## config.mk

```make
export PLATFORM = asap7
export DESIGN_NAME = nn_perturb_train_ctrl
export DESIGN_NICKNAME = d
export VERILOG_FILES = /design/src/rtl/nn_perturb_train_ctrl.sv
export SDC_FILE = /design/constraint.sdc
export NUM_CORES = 1
export LEC_CHECK = 0
export BUFFER_PORTS_ARGS = -buffer_cell BUFx2_ASAP7_75t_R
export CAP_MARGIN = 15
export CORE_UTILIZATION = 55
export CORNER = TC
export CTS_BUF_LIST = BUFx4_ASAP7_75t_R BUFx8_ASAP7_75t_R
export CTS_CLUSTER_SIZE = 20
export DETAILED_ROUTE_END_ITERATION = 10
export GPL_TIMING_DRIVEN = 0
export PLACE_DENSITY_LB_ADDON = 0.05
export SYNTH_ARGS = -nofsm -noshare
export SYNTH_HDL_FRONTEND = slang
export SYNTH_SLANG_ARGS = --single-unit
```

## constraint.sdc

```tcl
# times in ps, capacitances in fF
create_clock -name clk_i -period 1900 [get_ports clk_i]
set_input_delay 0 -clock clk_i [delete_from_list [all_inputs] [get_ports clk_i]]
set_output_delay 0 -clock clk_i [all_outputs]
set_load 2 [all_outputs]
```

## src/rtl/nn_perturb_train_ctrl.sv

```systemverilog
// nn_perturb_train_ctrl: weight-perturbation training sequencer owning the neuron weight bank
module nn_perturb_train_ctrl #(
  parameter int WIDTH   = 8,
  parameter int N_W     = 10,
  parameter int LOSS_W  = 42,
  parameter int FWD_LAT = 4,
  parameter int STEP    = 1
) (
  input  logic                 clk_i,
  input  logic                 rst_i,
  input  logic                 start_i,
  input  logic [7:0]           iters_i,
  input  logic                 init_load_i,
  input  logic [3:0]           init_idx_i,
  input  logic [WIDTH-1:0]     init_w_i,
  input  logic [LOSS_W-1:0]    loss_i,
  output logic                 fwd_en_o,
  output logic [N_W*WIDTH-1:0] w_flat_o,
  output logic                 busy_o,
  output logic                 done_o,
  output logic [LOSS_W-1:0]    best_loss_o,
  output logic [7:0]           iter_o
);
  localparam int K_W = $clog2(N_W);
  localparam int C_W = $clog2(FWD_LAT + 1);
  localparam logic signed [WIDTH:0] STEP_X = (WIDTH+1)'(STEP);
  localparam logic signed [WIDTH:0] W_MAX = (WIDTH+1)'(2**(WIDTH-1) - 1);
  localparam logic signed [WIDTH:0] W_MIN = (WIDTH+1)'(-(2**(WIDTH-1)));

  typedef enum logic [2:0] {IDLE, BASE_EVAL, BASE_CAP, PERTURB, TRY_EVAL, TRY_CAP, DONE} state_t;

  state_t                  state;
  logic signed [WIDTH-1:0] w [N_W];
  logic [N_W-1:0]          dir;
  logic [K_W-1:0]          k;
  logic [C_W-1:0]          cnt;
  logic [7:0]              iters_q;
  logic signed [WIDTH-1:0] old_w;
  logic signed [WIDTH-1:0] cur;
  logic signed [WIDTH:0]   wide;
  logic signed [WIDTH-1:0] cand;
  logic [7:0]              iter_next;
  logic                    last;
  logic [K_W-1:0]          k_next;

  genvar i;
  generate
    for (i = 0; i < N_W; i++) begin : g_flat
      assign w_flat_o[i*WIDTH +: WIDTH] = w[i];
    end
  endgenerate

  // one extra bit of headroom so the step can be clamped instead of wrapping
  always_comb begin
    cur = w[k];
    wide = dir[k] ? $signed({cur[WIDTH-1], cur}) - STEP_X : $signed({cur[WIDTH-1], cur}) + STEP_X;
    cand = wide > W_MAX ? W_MAX[WIDTH-1:0] : wide < W_MIN ? W_MIN[WIDTH-1:0] : wide[WIDTH-1:0];
    iter_next = iter_o + 8'd1;
    last = iter_next == iters_q;
    k_next = k == K_W'(N_W - 1) ? '0 : k + 1'b1;
  end

  always_ff @(posedge clk_i) begin
    if (rst_i) begin
      state <= IDLE;
      for (int n = 0; n < N_W; n++) w[n] <= '0;
      dir <= '0;
      k <= '0;
      cnt <= '0;
      iters_q <= '0;
      old_w <= '0;
      fwd_en_o <= 1'b0;
      busy_o <= 1'b0;
      done_o <= 1'b0;
      best_loss_o <= '0;
      iter_o <= '0;
    end else begin
      case (state)
        IDLE: begin
          if (init_load_i && 32'(init_idx_i) < N_W) w[init_idx_i[K_W-1:0]] <= init_w_i;
          if (start_i) begin
            state <= BASE_EVAL;
            busy_o <= 1'b1;
            fwd_en_o <= 1'b1;
            cnt <= '0;
            iter_o <= '0;
            k <= '0;
            iters_q <= iters_i;
          end
        end
        BASE_EVAL, TRY_EVAL: begin
          cnt <= cnt + 1'b1;
          if (cnt == C_W'(FWD_LAT - 1)) begin
            fwd_en_o <= 1'b0;
            state <= state == BASE_EVAL ? BASE_CAP : TRY_CAP;
          end
        end
        BASE_CAP: begin
          best_loss_o <= loss_i;
          state <= iters_q == '0 ? DONE : PERTURB;
          done_o <= iters_q == '0;
        end
        PERTURB: begin
          old_w <= cur;
          if (cand == cur) begin
            dir[k] <= ~dir[k];
            k <= k_next;
            iter_o <= iter_next;
            state <= last ? DONE : PERTURB;
            done_o <= last;
          end else begin
            w[k] <= cand;
            fwd_en_o <= 1'b1;
            cnt <= '0;
            state <= TRY_EVAL;
          end
        end
        TRY_CAP: begin
          if (loss_i < best_loss_o) begin
            best_loss_o <= loss_i;
          end else begin
            w[k] <= old_w;
            dir[k] <= ~dir[k];
          end
          k <= k_next;
          iter_o <= iter_next;
          state <= last ? DONE : PERTURB;
          done_o <= last;
        end
        DONE: begin
          done_o <= 1'b0;
          busy_o <= 1'b0;
          state <= IDLE;
        end
        default: state <= IDLE;
      endcase
    end
  end
endmodule

```

==> run metrics, run 1 <==
status finished, final reports clean; RSZ-0062 raised after global routing no; Root Driver BUFx4; DRC Markers 0; M3 WL 2630 um; Startpoint Class flip-flop; setup TNS 0 ps; num rows 67; most frequent cells after synthesis 221 x DFFHQNx1, 205 x INVx1, 172 x OA211x2; area share of the largest cell type after synthesis 35.0%; die area 412 um2; Worst Path Arrival 943 ps; Reg area 64.4 um2; CTS clk-pin slew, worst paths 17 ps; ys flop type DFFHQNx1; pin count of the biggest net entering global routing 13; YS warnings 1; mean post-synth cell area 0.124 um2; Remaining Overflow, GRT 0; M2 wire length 1840 um; Synth area leaders DFFHQNx1 35%, OA211x2 11%, NAND2x1 7.6%; Clock Path Buffers 3; cell family with most CP delay compound AO/OA/AOI/OAI gates; Setup-failing EPs final 0; Tmin final 857 ps; multi-input combinational cell area approximately 100 um2; biggest area consumer among synthesized cells DFFHQNx1; Area Overhead vs Synth 23.8%; final hold viol count 0; I/O Buffers roughly 200; drt pass-1 iters 4; gate count of the mapped netlist 1485; Synth cell types 45; Die W 20.3 um; global-route wire length before repair ~7800 um; Pwr per Cell Area 2030 nW/um2; Die Span Y 20.3 um; clock insertion delay at the later pin of the skew report 103 ps; critical path class flip-flop to flip-flop; worst-path fanout max 10; CTS Buf Count 27; DPL Wire Length 3730 um; Max Fclk 1.17 GHz; remaining antenna violation count after routing 0; max-cap viol count 0; CTS H-tree depth 1; CP peak stage delay 86 ps; syn nets 1553; Hold Crit Class primary input to flip-flop; register area share after synthesis 35.0%; total wire length 5220 um; DR WL/cell roughly 2.5 um; CTS sink cnt 221; Worst-Margin Slew 132 ps; total number of vias 16.2k; RePlAce Congestion 0.601; CP bufs+invs 3; Nets 2027; fin crit share 45.1%; number of vias per cell 7.68; worst relative slew slack 58.6%; M4 wire length roughly 590 um; VDD IR max 584 uV; Critical-path top delay cell FAx1; Synth Register Bits 221; CP Cell Sequence BUFx3, INVx1, NAND2x1, OA33x2, AND3x1, BUFx3, AND2x2, AOI221x1, OA21x2, AO21x1, FAx1, XNOR2x2, NOR2x1, AOI22x1, AO21x1, AOI221x1, NAND2x1, OA21x2; ys async rst share 0%; IO Count a little under 200; postcts setup bufs 0; total power 0.464 mW; most common cell in the netlist DFFHQNx1; DR iter-0 viols 439; vias in the first global route 14.7k; Syn Std Cell Area 184 um2; # diodes 0; Crit path required time 1985 ps; Critical Path End Type flip-flop; Core Region 330 um2; fraction of layout cells with a size suffix above 1 about half; Starting Density 55.8%; Hold WS around 1.3 ps; leak pwr roughly 240 nW; Tot GR Track Use roughly 15%; fillers roughly 1.8k; worst clock skew 10.5 ps; Slew Limit Fails 0; TritonCTS clock tree done
## report_power, final
part | switching, mW | leakage, nW | total, mW | internal, mW
clock | 0.0513 | 9.90 | 0.124 | 0.0723
combinational | 0.0707 | 185 | 0.152 | 0.0815
sequential | 0.0159 | 48.5 | 0.188 | 0.172
## final timing paths
path	start	end	slack [ps]	depth (start not counted)
max	flip-flop	w[9][7]$_DFFE_PP_	1043	18
min	loss_i[16]	best_loss_o[16]$_SDFFE_PP0P_	1	6
max reg2reg	flip-flop	w[9][7]$_DFFE_PP_	1043	18
min reg2reg	dir[2]$_SDFFE_PP0P_	dir[2]$_SDFFE_PP0P_	60	1
## layout make-up
cell class / count / area share, %
clock inverters: 4 / 0.109
clock buffers: 45 / 3.16
well taps: 134 / 1.71
plain buffers: 106 / 3.97
repair buffers: 445 / 14.2
flip-flops and latches: 221 / 28.2
multi-input cells: 951 / 44.6
inverters: 207 / 3.99
## through the flow
stage	utilization, %	std cells	setup slack, ps	instance area [um2]
2_1_floorplan	-	1485	1178	184
3_3_place_gp	61.4	1816	1066	203
3_5_place_dp	61.4	1816	1061	203
4_1_cts	69.0	2109	1058	228
5_1_grt	69.1	2113	1010	228
6_report	69.1	2113	1043	228
## what timing repair did
action                                 in CTS  in global routing
gates resized for setup                     0                  0
hold buffers                              244                  4
endpoints found under the hold margin     171                  5
setup endpoints to repair                   0                  0
## sequential cells by signal, summed over array words and instances (netlist names), named ones only
name         cells
w              128
best_loss_o     42
dir             10
iter_o           8
iters_q          8
old_w            8
k                4
cnt              3
state            3
busy_o           1
done_o           1
fwd_en_o         1
## metal layers
| layer | up-vias | part of all wire (%) | GRT usage [%] |
|---|---|---|---|
| M7 | - | 0 | 0 |
| M6 | 0 | 0 | 0 |
| M5 | 0 | 3.1 | 2.83 |
| M4 | 161 | 11 | 3.87 |
| M3 | 1162 | 50 | 32.3 |
| M2 | 8796 | 35 | 32.4 |
| M1 | 6111 | - | - |
## worst min-delay path: stages
cell and delay (ps):
BUFx2 15, BUFx2 17, BUFx2 20, BUFx2 19, OA211x2 29, BUFx2 18
## cells in the final DEF, fill, tap and decap left out, types with 25 or more instances in the layout
| cell | netlist | final |
|---|---|---|
| OA21x2 | 111 | 111 |
| AND3x1 | 37 | 37 |
| NOR2x1 | 25 | 25 |
| XOR2x2 | 26 | 26 |
| AO21x1 | 98 | 98 |
| OA211x2 | 172 | 172 |
| DFFHQNx1 | 221 | 221 |
| INVx1 | 205 | 205 |
| OAI21x1 | 44 | 44 |
| BUFx2 | 84 | 529 |
| BUFx8 | 0 | 36 |
| AND2x2 | 38 | 38 |
| NAND2x1 | 161 | 161 |
| OR3x1 | 72 | 72 |
## logic make-up (layout without fill, tap and decap cells)
family / Yosys count / count (layout) / synth area share [%]
flops: 221 / 221 / 35.0
fa+ha+maj: 11 / 11 / 0.862
buf+inv: 313 / 807 / 9.86
compound gates: 515 / 515 / 31.8
simple gates: 385 / 385 / 19.0
xor+xnor: 40 / 40 / 3.49
(Power assumes the default switching activity.)
==> inputs of run 2 (changes only) <==
--- a/config.mk
+++ b/config.mk
@@ -7,7 +7,7 @@
 export LEC_CHECK = 0
 export BUFFER_PORTS_ARGS = -buffer_cell BUFx2_ASAP7_75t_R
 export CAP_MARGIN = 15
-export CORE_UTILIZATION = 55
+export CORE_UTILIZATION = 54
 export CORNER = TC
 export CTS_BUF_LIST = BUFx4_ASAP7_75t_R BUFx8_ASAP7_75t_R
 export CTS_CLUSTER_SIZE = 20
==> constraint.sdc (replaced) <==
# times in ps, capacitances in fF
create_clock -name clk_i -period 722 [get_ports clk_i]
set_input_delay 0 -clock clk_i [delete_from_list [all_inputs] [get_ports clk_i]]
set_output_delay 0 -clock clk_i [all_outputs]
set_load 2 [all_outputs]
==> run 2 against run 1 <==
The run now ends with setup timing unresolved. Final area increased by 4.5%. Global-route usage is 0.19 points higher. Total power rose to 2.7 times the previous value. Utilization up 1.4 points. Register-to-register slack got worse by 1000 ps. Critical endpoint unchanged. Largest power group unchanged.
==> run metrics, run 2 (synthesis results as in run 1) <==
status finished with violations; violated checks setup timing; Hold Crit Start loss_i[30]; Starting Density a little over half; CTS Buf Count 28; Root Driver BUFx4; Pwr per Cell Area a little over 5000 nW/um2; Worst-Margin Slew approximately 96 ps; TritonCTS clock tree done; drt pass-1 iters 4; most common cell after layout, fill and taps aside BUFx2; Slew Limit Fails 0; num rows 68; DRC Markers 0; clock insertion delay at the later pin of the skew report 103 ps; die area 419 um2; vias in the first global route between 10k and 15k; FF-to-FF setup slack -1 ps; leading registers by flop count w (128), best_loss_o (42), dir (10); fillers 1732; total wire length 5410 um; Hold Crit Class primary input to flip-flop; Reg area 64.4 um2; total power 1.23 mW; CTS H-tree depth 1; M4 wire length 593 um; DPL Wire Length ~3800 um; RePlAce Congestion 0.585; CP peak stage delay 63 ps; Remaining Overflow, GRT 0; placed cells 1818; cell family with most CP delay compound AO/OA/AOI/OAI gates; # diodes 0; Critical-path top delay cell DFFHQNx1; RSZ-0062 raised after global routing yes; Worst Path Arrival 810 ps; IO Count 199; M3 WL 2790 um; most frequent cells in the layout 520 x BUFx2, 221 x DFFHQNx1, 204 x INVx1, 172 x OA211x2, 158 x NAND2x1; number of vias per cell between 7 and 8; DR iter-0 viols 361; Critical Path End Type flip-flop; Tmin final 723 ps; fin cells between 2k and 2.5k; CP Cell Sequence BUFx6f, BUFx12f, BUFx12f, OA211x2, OA33x2, AND3x1, BUFx6f, OR5x1, AOI221x1, OA21x2, AO21x1, FAx1, BUFx3, XNOR2x2, NOR2x2, BUFx3, AO32x1, OA21x2, NOR2x1, NAND2x2, OA21x2; setup TNS -1.40 ps; Area Overhead vs Synth 29.3%; VDD IR max between 1500 and 2000 uV; Die W ~20 um; total number of vias about 17k; pin count of the biggest net entering global routing 14; worst relative slew slack 70.0%; Clock Path Buffers 3; hold depth 6; remaining antenna violation count after routing 0; CTS sink cnt between 200 and 250; multi-input combinational cell area 102 um2; Setup-failing EPs final 2; fraction of layout cells with a size suffix above 1 53.2%; CP bufs+invs 6; Crit path required time between 800 and 900 ps; worst clock skew 8.67 ps; max-cap viol count 0; final hold viol count 0; r2r endpoint w[9][7]$_DFFE_PP_; critical path class flip-flop to flip-flop; M2 wire length 1840 um; cell depth of the worst flop-to-flop path 21; final worst slack -1.08 ps; Placed Area around 200 um2; worst-path fanout max 10; hold endpoint best_loss_o[30]$_SDFFE_PP0P_; global-route wire length before repair slightly below 8000 um; fin crit share 100%; Most common cell on crit path OA21x2; design area 238 um2; Hold WS around 4.7 ps; Die Span Y 20.5 um; Max Fclk 1.38 GHz; DR WL/cell roughly 2.5 um; Biggest register w; leak pwr 269 nW; Startpoint Class flip-flop; dpl ws -121 ps; I/O Buffers 197; Nets 2107; Core Region ~340 um2; number of flip-flops under the largest register name 128; Tot GR Track Use ~15%; fin util a little over 70%; CTS clk-pin slew, worst paths about 16 ps
[run 2: cell types whose count changed in the layout (fill, tap and decap cells not counted), moves of 3 or more]
cell,before,now
AO221x1,17,14
AO221x2,0,3
BUFx6f,11,40
NAND2x1,161,158
NOR2x2,0,3
AO22x2,0,3
AO22x1,9,6
NAND2x2,1,4
BUFx12f,2,7
BUFx3,8,58
BUFx2,529,520
NOR2x1,25,22
BUFx4f,1,5
[run 2: worst max path at each step]
stage / slack, ps / cells after the start / end
6_report: -1 / 21 / w[9][7]$_DFFE_PP_
5_1_grt: -14 / 22 / w[9][7]$_DFFE_PP_
4_1_cts: -12 / 23 / w[4][5]$_SDFFCE_PN0P_
3_5_place_dp: -121 / 18 / w[9][0]$_DFFE_PP_
3_3_place_gp: -113 / 18 / w[9][7]$_DFFE_PP_
2_1_floorplan: 5 / 20 / w[13][6]$_DFFE_PP_
[run 2: repair_timing]
item,4_1_cts,5_1_grt
resized for setup,67,24
hold endpoints to repair,185,14
setup buffers,30,32
setup endpoints to repair,137,130
pin swaps,15,24
hold buffers,261,7
cloned,0,1
[run 2: tightest hold or removal path, stage by stage]
cell and delay (ps):
BUFx2 15, BUFx2 18, BUFx2 20, BUFx2 19, OA211x2 29, BUFx2 18
[run 2: metal layers]
layer	part of all wire [%]	vias up	GRT usage, %
M7	0	-	0
M6	0.019	0	0
M1	-	6271	-
M2	34	8928	32.0
M3	52	1241	33.4
M4	11	178	3.65
M5	3.3	4	3.15
[run 2: report_power, final]
group / switching, mW / leakage [nW] / internal [mW] / total [mW]
logic: 0.191 / 210 / 0.226 / 0.417
clock network: 0.136 / 9.74 / 0.186 / 0.323
registers: 0.0419 / 48.5 / 0.453 / 0.495
[run 2: final cells by class]
type	count	area share [%]
Inverter	207	3.83
Timing Repair Buffer	528	16.8
Buffer	102	4.65
Multi-Input combinational cell	951	42.9
Clock buffer	44	2.95
Clock inverter	5	0.135
Sequential cell	221	27.0
Tap cell	136	1.66
==> inputs of run 3 (changes only) <==
--- a/config.mk
+++ b/config.mk
@@ -17,3 +17,4 @@
 export SYNTH_ARGS = -nofsm -noshare
 export SYNTH_HDL_FRONTEND = slang
 export SYNTH_SLANG_ARGS = --single-unit
+export TNS_END_PERCENT = 5
==> run 3 against run 2 <==
The flow still finishes with violations (setup timing). Count of clock-buffer cells in the layout unchanged. Cell count decreased by 0.18%. Register-to-register slack got worse by 3 ps. Combinational power about the same. Critical path depth unchanged. Largest cell class unchanged.
==> run metrics, run 3 (synthesis results as in run 1) <==
worst clock skew approximately 8.6 ps; number of vias per cell 7.55; RePlAce Congestion 0.585; I/O Buffers 197; worst relative slew slack 69.4%; Slew Limit Fails 0; fin util 70.5%; Tmin final 726 ps; status finished with violations; most frequent cells in the layout 524 x BUFx2, 221 x DFFHQNx1, 202 x INVx1, 172 x OA211x2, 158 x NAND2x1; RSZ-0062 raised after global routing yes; fin crit share 101%; CTS sink cnt 221; Core Region 338 um2; CTS H-tree depth 1; critical path class flip-flop to flip-flop; remaining antenna violation count after routing 0; final hold viol count 0; Tot GR Track Use roughly 15%; Pwr per Cell Area 5180 nW/um2; leading registers by flop count w (128), best_loss_o (42), dir (10); final worst slack -3.78 ps; Clock Path Buffers 3; # diodes 0; Worst-Margin Slew 98.0 ps; vias in the first global route 14.8k; Worst Path Arrival slightly above 800 ps; max-cap viol count 0; Area Overhead vs Synth 29.2%; Root Driver BUFx4; number of flip-flops under the largest register name 128; num rows 68; Nets 2103; dpl ws -121 ps; DRC Markers 0; most common cell after layout, fill and taps aside BUFx2; leak pwr 268 nW; Remaining Overflow, GRT 0; die area 419 um2; pin count of the biggest net entering global routing 14; total number of vias 16.5k; Die W 20.5 um; Starting Density 54.5%; Biggest register w; clock insertion delay at the later pin of the skew report 103 ps; IO Count ~200; Hold WS ~4.2 ps; Die Span Y 20.5 um; fin cells 2190; Startpoint Class flip-flop; Setup-failing EPs final 3; Crit path required time 810 ps; placed cells 1818; total wire length 5390 um; CTS Buf Count 28; fraction of layout cells with a size suffix above 1 roughly 53%; Hold Crit Class primary input to flip-flop; worst-path fanout max 10; VDD IR max 1540 uV; CTS clk-pin slew, worst paths ~16 ps; Max Fclk 1.38 GHz; DR WL/cell 2.46 um; DPL Wire Length 3780 um; violated checks setup timing; drt pass-1 iters 4; DR iter-0 viols about 420; Critical Path End Type flip-flop; TritonCTS clock tree done; global-route wire length before repair 7900 um
run 3: power breakdown:
group | leakage (nW) | total (mW) | switching [mW] | internal (mW)
Combinational | 210 | 0.416 | 0.191 | 0.225
Sequential | 48.5 | 0.495 | 0.0418 | 0.453
Clock | 9.74 | 0.323 | 0.137 | 0.186
Total | 268 | 1.23 | 0.369 | 0.864
run 3: routing by layer:
| layer | up-vias | global-route usage [%] | routed length [um] |
|---|---|---|---|
| M2 | 8918 | 32.1 | 1850 |
| M6 | 0 | 0 | 0 |
| M3 | 1172 | 33.1 | 2780 |
| M1 | 6263 | - | - |
| M5 | 0 | 3.13 | 181 |
| M7 | - | 0 | 0 |
| M4 | 177 | 3.66 | 572 |
run 3: path summary, 6_finish.rpt:
check                       from                           end  slack, ps  depth (start not counted)
max                    flip-flop            w[11][7]$_DFFE_PP_         -4                         21
min                   loss_i[26]  best_loss_o[26]$_SDFFE_PP0P_          4                          6
min reg2reg  dir[2]$_SDFFE_PP0P_           dir[2]$_SDFFE_PP0P_         61                          1
max reg2reg            flip-flop            w[11][7]$_DFFE_PP_         -4                         21
run 3: area by class of cell:
cell class,count,area (um2)
sequential,221,64.4
fill,1741,99.9
clock inverter,5,0.321
buffer,105,11.9
clock buffer,44,7.04
inverter,207,9.16
timing repair buffer,521,39.0
multi-input combinational,951,102
tap,136,3.97
run 3: critical path, cell delays in order (launching register included):
cell,delay [ps]
DFFHQNx1,63
BUFx6f,29
BUFx12f,22
BUFx12f,20
OA211x2,32
OA33x2,43
AND3x1,24
BUFx6f,20
OR5x1,39
AOI221x1,30
OA21x2,32
AO21x1,20
FAx1,46
BUFx3,25
XNOR2x2,40
NOR2x2,17
AOI22x1,26
AO221x1,46
AO221x2,55
BUFx6f,33
NAND2x1,12
OA21x2,23
run 3: timing repair:
item                                   CTS  global route
endpoints found under the hold margin  185             8
setup endpoints to repair              137           130
hold buffers                           262            11
setup buffers                           14            37
pin swaps                               10            24
gates resized for setup                 72            29
run 3: stage by stage:
stage	setup TNS (ps)	power (mW)	instance area (um2)
after global placement	-10869	0.858	203
after detailed placement	-11703	0.860	203
after floorplan	0	0.786	184
after global routing	-787	1.26	238
final	-9.19	1.23	238
after CTS	-110	1.22	233
